===== config.mk =====
export PLATFORM = ihp-sg13g2
export DESIGN_NAME = gray_counter_updown
export DESIGN_NICKNAME = d
export VERILOG_FILES = /design/src/rtl/gray_counter_updown.sv
export SDC_FILE = /design/constraint.sdc
export NUM_CORES = 1
export LEC_CHECK = 0
export ABC_AREA = 1
export BUFFER_PORTS_ARGS = -buffer_cell sg13g2_buf_4
export CAP_MARGIN = 40
export CELL_PAD_IN_SITES_DETAIL_PLACEMENT = 1
export CELL_PAD_IN_SITES_GLOBAL_PLACEMENT = 1
export CORE_AREA = 18 18 81 84
export CTS_CLUSTER_SIZE = 6
export DETAILED_ROUTE_END_ITERATION = 7
export DIE_AREA = 0 0 99 102
export GPL_TIMING_DRIVEN = 0
export HOLD_SLACK_MARGIN = 0.15
export PLACE_DENSITY_LB_ADDON = 0.1
export SYNTH_ARGS = -nofsm -noshare
export SYNTH_HDL_FRONTEND = slang
export SYNTH_SLANG_ARGS = --single-unit

===== constraint.sdc =====
create_clock -name Clk -period 1.02 [get_ports Clk]
set_clock_uncertainty 0.15 [all_clocks]
set_input_delay 0.051 -clock Clk [delete_from_list [all_inputs] [get_ports Clk]]
set_output_delay 0.051 -clock Clk [all_outputs]
set_load 0.01 [all_outputs]

===== src/rtl/gray_counter_updown.sv =====
// gray_counter_updown: parametrised up/down Gray counter with load, binary mirror and sticky wrap flags
// Ports: Clk, Reset (sync, active-high), En (count enable), Dir (0 up / 1 down),
//        Load + LoadValue (binary parallel load), ClrFlags (clear sticky flags),
//        Output (registered Gray count), Binary (registered binary count),
//        Overflow / Underflow (sticky up-wrap / down-wrap flags).
// Build option: define GRAY_SATURATE_EN to saturate at the ends instead of wrapping;
//        the flags still set on the blocked step.
module gray_counter_updown #(
  parameter int WIDTH = 3
) (
  input  logic             Clk,
  input  logic             Reset,
  input  logic             En,
  input  logic             Dir,
  input  logic             Load,
  input  logic [WIDTH-1:0] LoadValue,
  input  logic             ClrFlags,
  output logic [WIDTH-1:0] Output,
  output logic [WIDTH-1:0] Binary,
  output logic             Overflow,
  output logic             Underflow
);
  localparam logic [WIDTH-1:0] one_v = WIDTH'(1);
  logic [WIDTH-1:0] bin_q, bin_d, gray_q, gray_d, stepped;
  logic ovf_q, ovf_d, unf_q, unf_d, up_wrap, dn_wrap;
  always_comb begin
    up_wrap = En & ~Load & ~Dir & (&bin_q);
    dn_wrap = En & ~Load & Dir & ~(|bin_q);
`ifdef GRAY_SATURATE_EN
    stepped = (up_wrap | dn_wrap) ? bin_q : Dir ? bin_q - one_v : bin_q + one_v;
`else
    stepped = Dir ? bin_q - one_v : bin_q + one_v;
`endif
    bin_d = Reset ? '0 : Load ? LoadValue : En ? stepped : bin_q;
    gray_d = bin_d ^ (bin_d >> 1);
    ovf_d = Reset ? 1'b0 : up_wrap ? 1'b1 : ClrFlags ? 1'b0 : ovf_q;
    unf_d = Reset ? 1'b0 : dn_wrap ? 1'b1 : ClrFlags ? 1'b0 : unf_q;
  end
  always_ff @(posedge Clk) begin
    bin_q <= bin_d;
    gray_q <= gray_d;
    ovf_q <= ovf_d;
    unf_q <= unf_d;
  end
  assign Output = gray_q;
  assign Binary = bin_q;
  assign Overflow = ovf_q;
  assign Underflow = unf_q;
endmodule


## Word-level counts from Yosys, hierarchy flattened

Cells that the tools add are included.

| word-level totals | value |
|---|---|
| flip-flop bits (word level) | 8 |
| logic and storage cells | 26 |
| bits of input ports | 9 |

| operators by class | value |
|---|---|
| add/subtract/negate cells | 2 |
| reduce and logical (&&, ||, !) cells | 4 |
| bitwise gates (word level) | 9 |
| multiplexer cells | 7 |

Operator list:

| cell | count |
|---|---|
| two-way mux 3 bit | 4 |
| AND 1 bit | 5 |
| nonzero test 2 bit | 2 |
| adder 3 x 1 -> 3 bit, second input constant | 1 |
| two-way mux 1 bit | 3 |
| NOT 1 bit | 3 |
| AND reduction 3 bit | 1 |
| OR reduction 3 bit | 1 |
| subtractor 3 x 1 -> 3 bit, second input constant | 1 |
| XOR 3 x 2 -> 3 bit | 1 |

## Depth between registers and ports, before layout

Gate-level depths: netlist of run 1.

| depth | value |
|---|---|
| word-level depth | 6 |
| mapped depth | 9 |
| gate-level depth less buffers | 9 |

## Least setup slack after synthesis of run 1

OpenSTA, ideal clock, no wires.

| timing | value |
|---|---|
| path kind | register to register |
| start | reg bin_q[0], in the netlist Binary[0] |
| end | reg gray_q[1], in the netlist Output[1] |
| period minus slack after synthesis | 0.995 ns |
| data required time | 0.753 ns |
| slack | 0.025 ns |
| arrival | 0.727 ns |
| buffers on the path | 0 |
| cell stages (with the launch flop) | 9 |
| cells stage by stage | dfrbpq_1 > nand3_1 > nand2_2 > nand2_2 > nand2_1 > nand3_1 > nand2_2 > nand2_2 > nand2_2 |

| between the ends | value |
|---|---|
| longest elaborated chain between the ends | 6 |
| elaborated cells on any way between the ends | 7 |
| classes of those cells | add/sub: 2; mux: 4; bitwise: 1 |

RTL lines:

| what | RTL line | text |
|---|---|---|
| start: declaration | 24 | `logic [WIDTH-1:0] bin_q, bin_d, gray_q, gray_d, stepped;` |
| start signal: assignment | 40 | `bin_q <= bin_d;` |
| adder 3 x 1 -> 3 bit / subtractor 3 x 1 -> 3 bit (equally long branches) | 32 | `stepped = Dir ? bin_q - one_v : bin_q + one_v;` |
| two-way mux 3 bit (*) | 32 |  |
| two-way mux 3 bit (*) (3 in a row) | 34 | `bin_d = Reset ? '0 : Load ? LoadValue : En ? stepped : bin_q;` |
| XOR 3 x 2 -> 3 bit (*) | 35 | `gray_d = bin_d ^ (bin_d >> 1);` |
| via gray_d[1] | 24 |  |
| end signal: assignment | 41 | `gray_q <= gray_d;` |
| end: declaration | 24 |  |

The timed path passes the listed nets; every way through them passes the cells marked *.
A chain may end at the register's enable or synchronous reset.

## Worst setup path after layout of run 1

| timing | value |
|---|---|
| start | reg bin_q[1], in the netlist Binary[1] |
| end | reg gray_q[1], in the netlist Output[1] |

| between the ends | value |
|---|---|
| longest elaborated chain between the ends | 6 |
| elaborated cells on any way between the ends | 7 |
| classes of those cells | add/sub: 2; mux: 4; bitwise: 1 |

RTL lines:

| what | RTL line |
|---|---|
| adder 3 x 1 -> 3 bit / subtractor 3 x 1 -> 3 bit (equally long branches) | 32 |
| two-way mux 3 bit | 32 |
| two-way mux 3 bit (*) (3 in a row) | 34 |
| XOR 3 x 2 -> 3 bit (*) | 35 |
| via gray_d[1] | 24 |

Marks and branches as above.

==> metrics, run 1 <==
First-pass DRT Iterations=3; nets=roughly 100; Synth Cell Area=just over 700 µm²; Core Area=0.004010 mm²; failing checks=hold timing, setup timing; first-pass GRT wire length=2779 µm; clock input transition at the sequential cells of the worst setup and hold paths=0.05 ns; Net Sw Frac=slightly above 20%; Setup CP Type=register to register; Post-DRT Antenna Nets=0; Final Critical Period=~1.0 ns; ratio of cells with drive above 1 in the final layout=40.66%; CTS tree=done; Crit. Startpoint=Binary[1]$_DFF_P_; most frequent cells in the layout=buf_4, nand3_1, inv_1, buf_1; GRT Total Usage=2.660%; Site Rows=17; IO Port Bufs=16; Synth Register Bits=7; overflow left after global routing=0; Die Y=~100 µm; Hold Crit Start=Load; die area=0.01010 mm²; CTS sink count=7; Hold WS=-0.01495 ns; Root Buffer=buf_2; Tightest Pin Transition=0.1521 ns; Worst setup SP type=register; sequential area share after synthesis=47.25%; combinational power share=around 20%; Crit Path Max Fanout=3; final worst slack=-0.01212 ns; initial antenna violation count=0; drt drc=0; Antenna Cells=0; most common cell after layout, fill and taps aside=buf_4; Final Cell Area=0.001212 mm²; Post-Route WL=1727 µm; worst min path class=input pin to register; Fin Setup TNS=-0.01212 ns; synth warn=1; Post-Place Cell Area=0.001002 mm²; r2r endpoint=Output[1]$_DFF_P_; status=complete, but fails checks; Worst setup EP type=register; overall power=about 0.67 mW; Sw Pwr=about 0.13 mW; Routed WL per cell=about 19 µm; final hold violations=1; I/O pins=17; CTS Buffer Depth=2; vias per cell=approximately 4.2; largest net degree at the start of global routing=8; max-fanout violation count=0; H-Tree Depth=1; slack of the worst reg-to-reg path=-0.01 ns; Pins Over Slew Limit=0; FMAX=968.9 MHz; worst-skew pair later-pin latency=0.15 ns; # Max-Cap Violations=0; Reg2Reg Depth=8; tap cells=0; Die W=~100 µm; Num CTS Buffers=3; CP endpoint=Output[1]$_DFF_P_; Final Cycle Share=101.2%; routability congestion estimate=0.4355; fin util=30.23%; Synth Area per Inst=14.23 µm²; Starting Density=18.10%; Mapped Cells=51; RSZ-0062 raised after global routing=yes; Worst EP required=0.91 ns; Seq pwr share=60.6%; critical path data arrival time=0.92 ns; synth-to-layout area growth=67.00%; pwr dens=552.9 mW/mm²; Pleak=175.0 nW; vias in the first global route=~430; Clk pwr share=19.1%; Final setup viols=1; routed via count=379; Power Internal=around 0.54 mW; Synth cell types=15; DRT iter0 DRCs=10; Detail Placement HPWL=about 1300 µm; # fillers=~300; peak supply drop=between 0.002 and 0.003 V; Slew HR=93.93%; Reg2Reg Launch Point=Binary[1]$_DFF_P_
==> worst min path at each step <==
stage | to | slack, ns | depth (start not counted)
floorplan | Underflow$_SDFFE_PP0P_ | -0.05 | 1
global placement | Underflow$_SDFFE_PP0P_ | 0.05 | 2
detailed placement | Underflow$_SDFFE_PP0P_ | 0.05 | 2
CTS | Underflow$_SDFFE_PP0P_ | 0.15 | 7
global route | Binary[0]$_DFF_P_ | -0.01 | 3
finish | Binary[0]$_DFF_P_ | -0.01 | 3
==> per-stage QoR <==
step / instances / worst slack [ns] / hold slack [ns]
6_report: 91 / -0.01212 / -0.01495
5_1_grt: 91 / -0.1049 / -0.01249
4_1_cts: 92 / -0.03113 / 0.1533
3_5_place_dp: 73 / -0.1099 / 0.05490
3_3_place_gp: 73 / -0.1079 / 0.05102
2_1_floorplan: 57 / 0.02546 / -0.04628
==> power groups by stage <==
stage / logic [mW] / clock network [mW] / registers (mW)
finish: 0.136 / 0.128 / 0.406
global route: 0.151 / 0.146 / 0.408
CTS: 0.139 / 0.134 / 0.407
detailed placement: 0.112 / 0 / 0.411
global placement: 0.112 / 0 / 0.411
floorplan: 0.0460 / 0 / 0.413
==> worst max-delay path: stages, from the launching register on <==
cell	delay [ns]
dfrbpq_2	0.20
inv_2	0.03
nand3_1	0.11
nand2_2	0.06
buf_1	0.07
nand3_1	0.06
nand3_1	0.09
nand3_1	0.11
nand2_2	0.04
==> metal layers <==
metal | up-vias | track usage (%) | wire length (µm)
Metal1 | 234 | - | -
Metal2 | 145 | 7.193 | 1123
Metal3 | 0 | 3.790 | 604
Metal4 | 0 | 0 | 0
Metal5 | - | 0 | 0
==> Yosys cell counts <==
cell	number	area (µm²)
inv_1	7	38.10
nor2_1	2	14.52
nand3_1	8	72.58
nand2_1	4	29.03
inv_2	4	29.03
xor2_1	1	14.52
o21ai_1	1	9.072
nand2_2	6	65.32
nand4_1	1	10.89
inv_4	1	10.89
dfrbpq_1	7	342.9
buf_1	1	7.258
a21oi_1	5	45.36
tiehi	1	7.258
xnor2_1	2	29.03
==> timing repair <==
item,4_1_cts,5_1_grt
pin swaps,2,5
setup buffers,8,5
hold buffers,7,1
setup endpoints to repair,3,5
cloned,0,0
hold endpoints to repair,7,7
resized for setup,3,4
==> logic make-up (layout without fill, tap and decap cells) <==
family | after synthesis | in the layout | share of synthesized area, %
AND/OR/NAND/NOR | 21 | 21 | 26.50
buffers and inverters | 13 | 47 | 11.75
flip-flops | 7 | 7 | 47.25
AO/OA/AOI/OAI | 6 | 6 | 7.500
XOR/XNOR | 3 | 3 | 6.000
other | 1 | 7 | 1.000
==> flip-flops by register name, summed over array words and instances (netlist names) <==
| name | flops |
|---|---|
| Binary | 3 |
| Output | 2 |
| Overflow | 1 |
| Underflow | 1 |
==> layout make-up <==
class                   instances  area (µm²)  area share (%)
plain buffers                   1       7.258          0.5988
flip-flops and latches          7       346.6           28.59
repair buffers                 30       390.1           32.19
clock inverters                 1       5.443          0.4491
inverters                      12       78.02           6.437
clock buffers                   3       27.22           2.246
tie cells                       7       50.80           4.192
multi-input cells              30       306.6           25.30
No activity file was read; power rests on OpenSTA's default activity.
==> inputs of run 2 (changes only) <==
==> constraint.sdc (replaced) <==
create_clock -name Clk -period 1.02 [get_ports Clk]
set_clock_uncertainty 0.15 [all_clocks]
set_input_delay 0.255 -clock Clk [delete_from_list [all_inputs] [get_ports Clk]]
set_output_delay 0.255 -clock Clk [all_outputs]
set_load 0.01 [all_outputs]
==> metrics, run 2 (synthesis results as in run 1) <==
vias in the first global route=394 (-9.0%); placed cells=73 (unchanged); ratio of cells with drive above 1 in the final layout=45.88% (+5.2 points); Setup CP Type=register to register; Post-Route WL=1667 µm (-3.5%); status=complete, but fails checks; overflow left after global routing=0 (unchanged); Pins Over Slew Limit=0 (unchanged); Worst setup EP type=register; max-fanout violation count=0 (unchanged); most frequent cells in the layout=buf_4, nand3_1; Worst EP required=0.91 ns (about the same); First-pass DRT Iterations=2 (-1); routed via count=357 (-5.8%); worst-skew pair later-pin latency=0.15 ns (about the same); CP endpoint=Output[1]$_DFF_P_; pwr dens=584.2 mW/mm² (+5.7%); Reg2Reg Launch Point=Binary[0]$_DFF_P_; Metal2 WL=1114 µm (-0.80%); vias per cell=4.200 (+0.84%); Crit Path Max Fanout=5 (+2); Crit. Startpoint=Binary[0]$_DFF_P_; H-Tree Depth=1 (unchanged); Num CTS Buffers=3 (unchanged); die area=0.01010 mm² (unchanged); first-pass GRT wire length=2642 µm (-4.9%); failing checks=setup timing; peak supply drop=0.002674 V (+1.8%); drt drc=0 (unchanged); Core Area=0.004010 mm² (unchanged); Detail Placement HPWL=1347 µm (unchanged); Worst setup SP type=register; most common cell after layout, fill and taps aside=buf_4; I/O pins=17 (unchanged); nets=95 (-5.9%); r2r endpoint=Output[1]$_DFF_P_; Die W=99 µm (unchanged); Crit path largest cell delay=0.22 ns (+0.02 ns); Post-DRT Antenna Nets=0 (unchanged); Slew HR=94.21% (+0.28 points); FMAX=966.7 MHz (-0.23%); Site Rows=17 (unchanged); Final setup viols=1 (unchanged); critical path data arrival time=0.92 ns (about the same); routability congestion estimate=0.4355 (unchanged); Routed Metal4 length=0 µm (unchanged); Tightest Pin Transition=0.1451 ns (-0.007040 ns); RSZ-0062 raised after global routing=yes; instance count on the critical path=7 (-1); tap cells=0 (unchanged); overall power=0.6583 mW (-1.8%); Die Y=102 µm (unchanged); sequential cell area=348.4 µm² (+0.52%); Reg2Reg Depth=7 (-1); CTS tree=done; slack of the worst reg-to-reg path=-0.01 ns (about the same); Routed WL per cell=19.61 µm (+3.3%); max FFs per register=3 (unchanged); final worst slack=-0.01447 ns (-0.002358 ns); Starting Density=18.10% (unchanged); Post-Place Cell Area=0.001002 mm² (unchanged); Crit-path slowest cell=dfrbpq_2; # fillers=306 (+0.66%); uppermost layer routed=Metal3; clock input transition at the sequential cells of the worst setup and hold paths=0.05 ns (about the same); non-filler cells, final=85 (-6.6%); Final Cycle Share=101.4% (+0.23 points); IO Port Bufs=16 (unchanged); Final Critical Period=1.034 ns (+0.002358 ns); DRT iter0 DRCs=8 (-2); initial antenna violation count=0 (unchanged); critical-path cell list=nand3_1 -> nand2_2 -> buf_1 -> nand3_1 -> nand3_1 -> nand3_1 -> nand2_2; worst min path class=register to register; routed wl Metal3=552 µm (-8.6%); # Max-Cap Violations=0 (unchanged); cell mode on critical path=nand3_1; CP Buf/Inv Count=1 (-1); CTS Buffer Depth=2 (unchanged); CTS sink count=7 (unchanged); largest net degree at the start of global routing=8 (unchanged); final hold violations=0 (-1); synth-to-layout area growth=55.25%; Antenna Cells=0 (unchanged); Largest delay share family, worst path=simple AND/OR/NAND/NOR gates; Final Cell Area=0.001127 mm² (-7.0%); Pleak=179.4 nW (+2.5%); multi-input logic area=306.6 µm² (unchanged); Root Buffer=buf_2; GRT Total Usage=2.566% (-0.094 points)
-- run 2: worst min path at each step --
stage	startpoint	endpoint	slack (ns)	depth (start not counted)
after global placement	Underflow$_SDFFE_PP0P_	Underflow$_SDFFE_PP0P_	0.14	2
after detailed placement	Underflow$_SDFFE_PP0P_	Underflow$_SDFFE_PP0P_	0.15	2
final	Underflow$_SDFFE_PP0P_	Underflow$_SDFFE_PP0P_	0.16	2
after floorplan	Underflow$_SDFFE_PP0P_	Underflow$_SDFFE_PP0P_	0.15	2
after global routing	En	Underflow$_SDFFE_PP0P_	0.19	3
after CTS	Underflow$_SDFFE_PP0P_	Underflow$_SDFFE_PP0P_	0.16	2
-- run 2: area by class of cell --
cell class / instances / share of cell area (%)
flip-flops and latches: 7 / 30.92
inverters: 12 / 7.085
multi-input cells: 30 / 27.21
clock inverters: 1 / 0.4831
repair buffers: 24 / 26.73
plain buffers: 1 / 0.6441
tie cells: 7 / 4.509
clock buffers: 3 / 2.415
-- run 2: what timing repair did --
item / CTS / global route
resized for setup: 3 / 6
hold buffers: 1 / 0
hold endpoints to repair: 2 / 0
gates cloned: 0 / 0
setup buffers: 8 / 5
endpoints found under the setup margin: 3 / 6
pin swaps: 2 / 7
-- run 2: worst register-to-register path, stage by stage, from the launching register on --
cell and delay (ns):
dfrbpq_2 0.22, nand3_1 0.13, nand2_2 0.06, buf_1 0.07, nand3_1 0.06, nand3_1 0.09, nand3_1 0.11, nand2_2 0.04
-- run 2: through the flow --
| step | util [%] | hold WS [ns] | setup TNS, ns | setup WS (ns) |
|---|---|---|---|---|
| floorplan | - | 0.1496 | 0 | 0.02546 |
| detailed placement | 24.98 | 0.1486 | -0.3404 | -0.1670 |
| global placement | 24.98 | 0.1426 | -0.3504 | -0.1673 |
| global route | 28.10 | 0.1851 | -0.1679 | -0.09742 |
| finish | 28.10 | 0.1560 | -0.01447 | -0.01447 |
| CTS | 27.83 | 0.1644 | -0.03115 | -0.03115 |
-- run 2: power by group --
group	switching, mW	internal (mW)	total (mW)
Sequential	0.00933	0.398	0.407
Clock	0.0654	0.0610	0.127
Combinational	0.0574	0.0669	0.124
Total	0.132	0.526	0.658
-- run 2: routing by layer --
layer	GRT usage, %	vias up
Metal1	-	223
Metal2	7.146	134
Metal3	3.493	0
Metal4	0	0
Metal5	0	-
==> inputs of run 3 (changes only) <==
==> constraint.sdc (replaced) <==
create_clock -name Clk -period 1.02 [get_ports Clk]
set_clock_uncertainty 0.15 [all_clocks]
set_input_delay 0.204 -clock Clk [delete_from_list [all_inputs] [get_ports Clk]]
set_output_delay 0.204 -clock Clk [all_outputs]
set_load 0.01 [all_outputs]
==> metrics, run 3 (synthesis results as in run 1) <==
status=complete, but fails checks; failing checks=setup timing; Post-Route WL=1647 µm (-1.2%); worst min path class=input pin to register; peak supply drop=0.002634 V (-1.5%); tap cells=0 (unchanged); FMAX=962.9 MHz (-0.39%); Core Area=0.004010 mm² (unchanged); Routed Metal4 length=0 µm (unchanged); sequential cell area=346.6 µm² (-0.52%); routability congestion estimate=0.4355 (unchanged); most common cell after layout, fill and taps aside=buf_4; Root Buffer=buf_2; Worst setup EP type=register; critical path data arrival time=0.92 ns (about the same); Starting Density=18.10% (unchanged); ratio of cells with drive above 1 in the final layout=41.86% (-4.0 points); most frequent cells in the layout=buf_4, buf_1, nand3_1; largest net degree at the start of global routing=8 (unchanged); Crit Path Max Fanout=5 (unchanged); Final Cycle Share=101.8% (+0.40 points); Site Rows=17 (unchanged); drt drc=0 (unchanged); multi-input logic area=297.6 µm² (-3.0%); final hold violations=0 (unchanged); clock input transition at the sequential cells of the worst setup and hold paths=0.05 ns (about the same); vias in the first global route=391 (-0.76%); worst-skew pair later-pin latency=0.15 ns (about the same); pwr dens=588.8 mW/mm² (+0.78%); Die Y=102 µm (unchanged); # fillers=304 (-0.65%); Worst setup SP type=register; Die W=99 µm (unchanged); Pins Over Slew Limit=0 (unchanged); Metal2 WL=1096 µm (-1.6%); Setup WS pre-CTS=-0.1160 ns (+0.05100 ns); GRT Total Usage=2.545% (-0.021 points); max-fanout violation count=0 (unchanged); Hold WS=0.04436 ns (-0.1116 ns); # Max-Cap Violations=0 (unchanged); final worst slack=-0.01855 ns (-0.004077 ns); Final Critical Period=1.039 ns (+0.004077 ns); DRT iter0 DRCs=7 (-1); H-Tree Depth=1 (unchanged); initial antenna violation count=0 (unchanged); CTS Buffer Depth=2 (unchanged); routed wl Metal3=551 µm (-0.18%); CTS sink count=7 (unchanged); first-pass GRT wire length=2606 µm (-1.4%); Num CTS Buffers=3 (unchanged); Final setup viols=2 (+1); synth-to-layout area growth=53.50%; CTS tree=done; First-pass DRT Iterations=2 (unchanged); routed via count=349 (-2.2%); Detail Placement HPWL=1347 µm (unchanged); RSZ-0062 raised after global routing=yes; nets=96 (+1.1%); Pleak=180.5 nW (+0.64%); IO Port Bufs=16 (unchanged); vias per cell=4.058 (-3.4%); Setup CP Type=register to register; I/O pins=17 (unchanged); die area=0.01010 mm² (unchanged); Slew HR=94.05% (-0.16 points); Tightest Pin Transition=0.1491 ns (+0.004013 ns); max FFs per register=3 (unchanged); Antenna Cells=0 (unchanged); Worst EP required=0.90 ns (about the same); overflow left after global routing=0 (unchanged); Routed WL per cell=19.15 µm (-2.3%); Post-DRT Antenna Nets=0 (unchanged)
==> run 3: cell type report <==
class	instances	share of cell area, %
Buffer	1	0.6515
Timing Repair Buffer	25	26.87
Tie cell	7	4.560
Inverter	12	7.166
Clock inverter	1	0.4886
Clock buffer	3	2.443
Sequential cell	7	31.11
Multi-Input combinational cell	30	26.71
==> run 3: worst paths after layout <==
check	from	endpoint	slack, ns	cells past startpoint
max	Binary[0]$_DFF_P_	Overflow$_SDFFE_PP0P_	-0.02	8
min	Reset	Overflow$_SDFFE_PP0P_	0.04	2
max reg2reg	Binary[0]$_DFF_P_	Overflow$_SDFFE_PP0P_	-0.02	8
min reg2reg	Underflow$_SDFFE_PP0P_	Underflow$_SDFFE_PP0P_	0.15	2
==> run 3: repair_timing <==
| item | CTS | global route |
|---|---|---|
| pin swaps | 2 | 7 |
| gates resized for setup | 3 | 3 |
| hold endpoints to repair | 4 | 4 |
| endpoints found under the setup margin | 3 | 5 |
| setup buffers | 8 | 4 |
==> run 3: worst max-delay path: stages (launching register included) <==
cell and delay (ns):
dfrbpq_2 0.22, nand3_1 0.12, buf_1 0.10, buf_1 0.06, buf_1 0.06, buf_1 0.07, nor2_2 0.05, a21oi_1 0.04
nor2_1 0.06
==> run 3: metal layers <==
layer / share of wire, % / up-vias / global-route usage [%]
Metal1: - / 225 / -
Metal2: 67 / 124 / 7.099
Metal3: 33 / 0 / 3.456
Metal4: 0 / 0 / 0
Metal5: 0 / - / 0
==> run 3: power breakdown <==
group	internal (mW)	switching (mW)	total [mW]
logic	0.0653	0.0568	0.122
registers	0.397	0.00954	0.407
clock network	0.0611	0.0660	0.127
==> run 3: metrics by stage <==
step	power, mW	area (µm²)	util (%)	instances	TNS [ns]
5_1_grt	0.6900	1114	27.78	86	-0.2959
6_report	0.6559	1114	27.78	86	-0.03379
4_1_cts	0.6633	1100	27.42	85	-0.03116
2_1_floorplan	0.4589	769.3	-	57	0
3_3_place_gp	0.5229	1002	24.98	73	-0.1933
3_5_place_dp	0.5230	1002	24.98	73	-0.1874
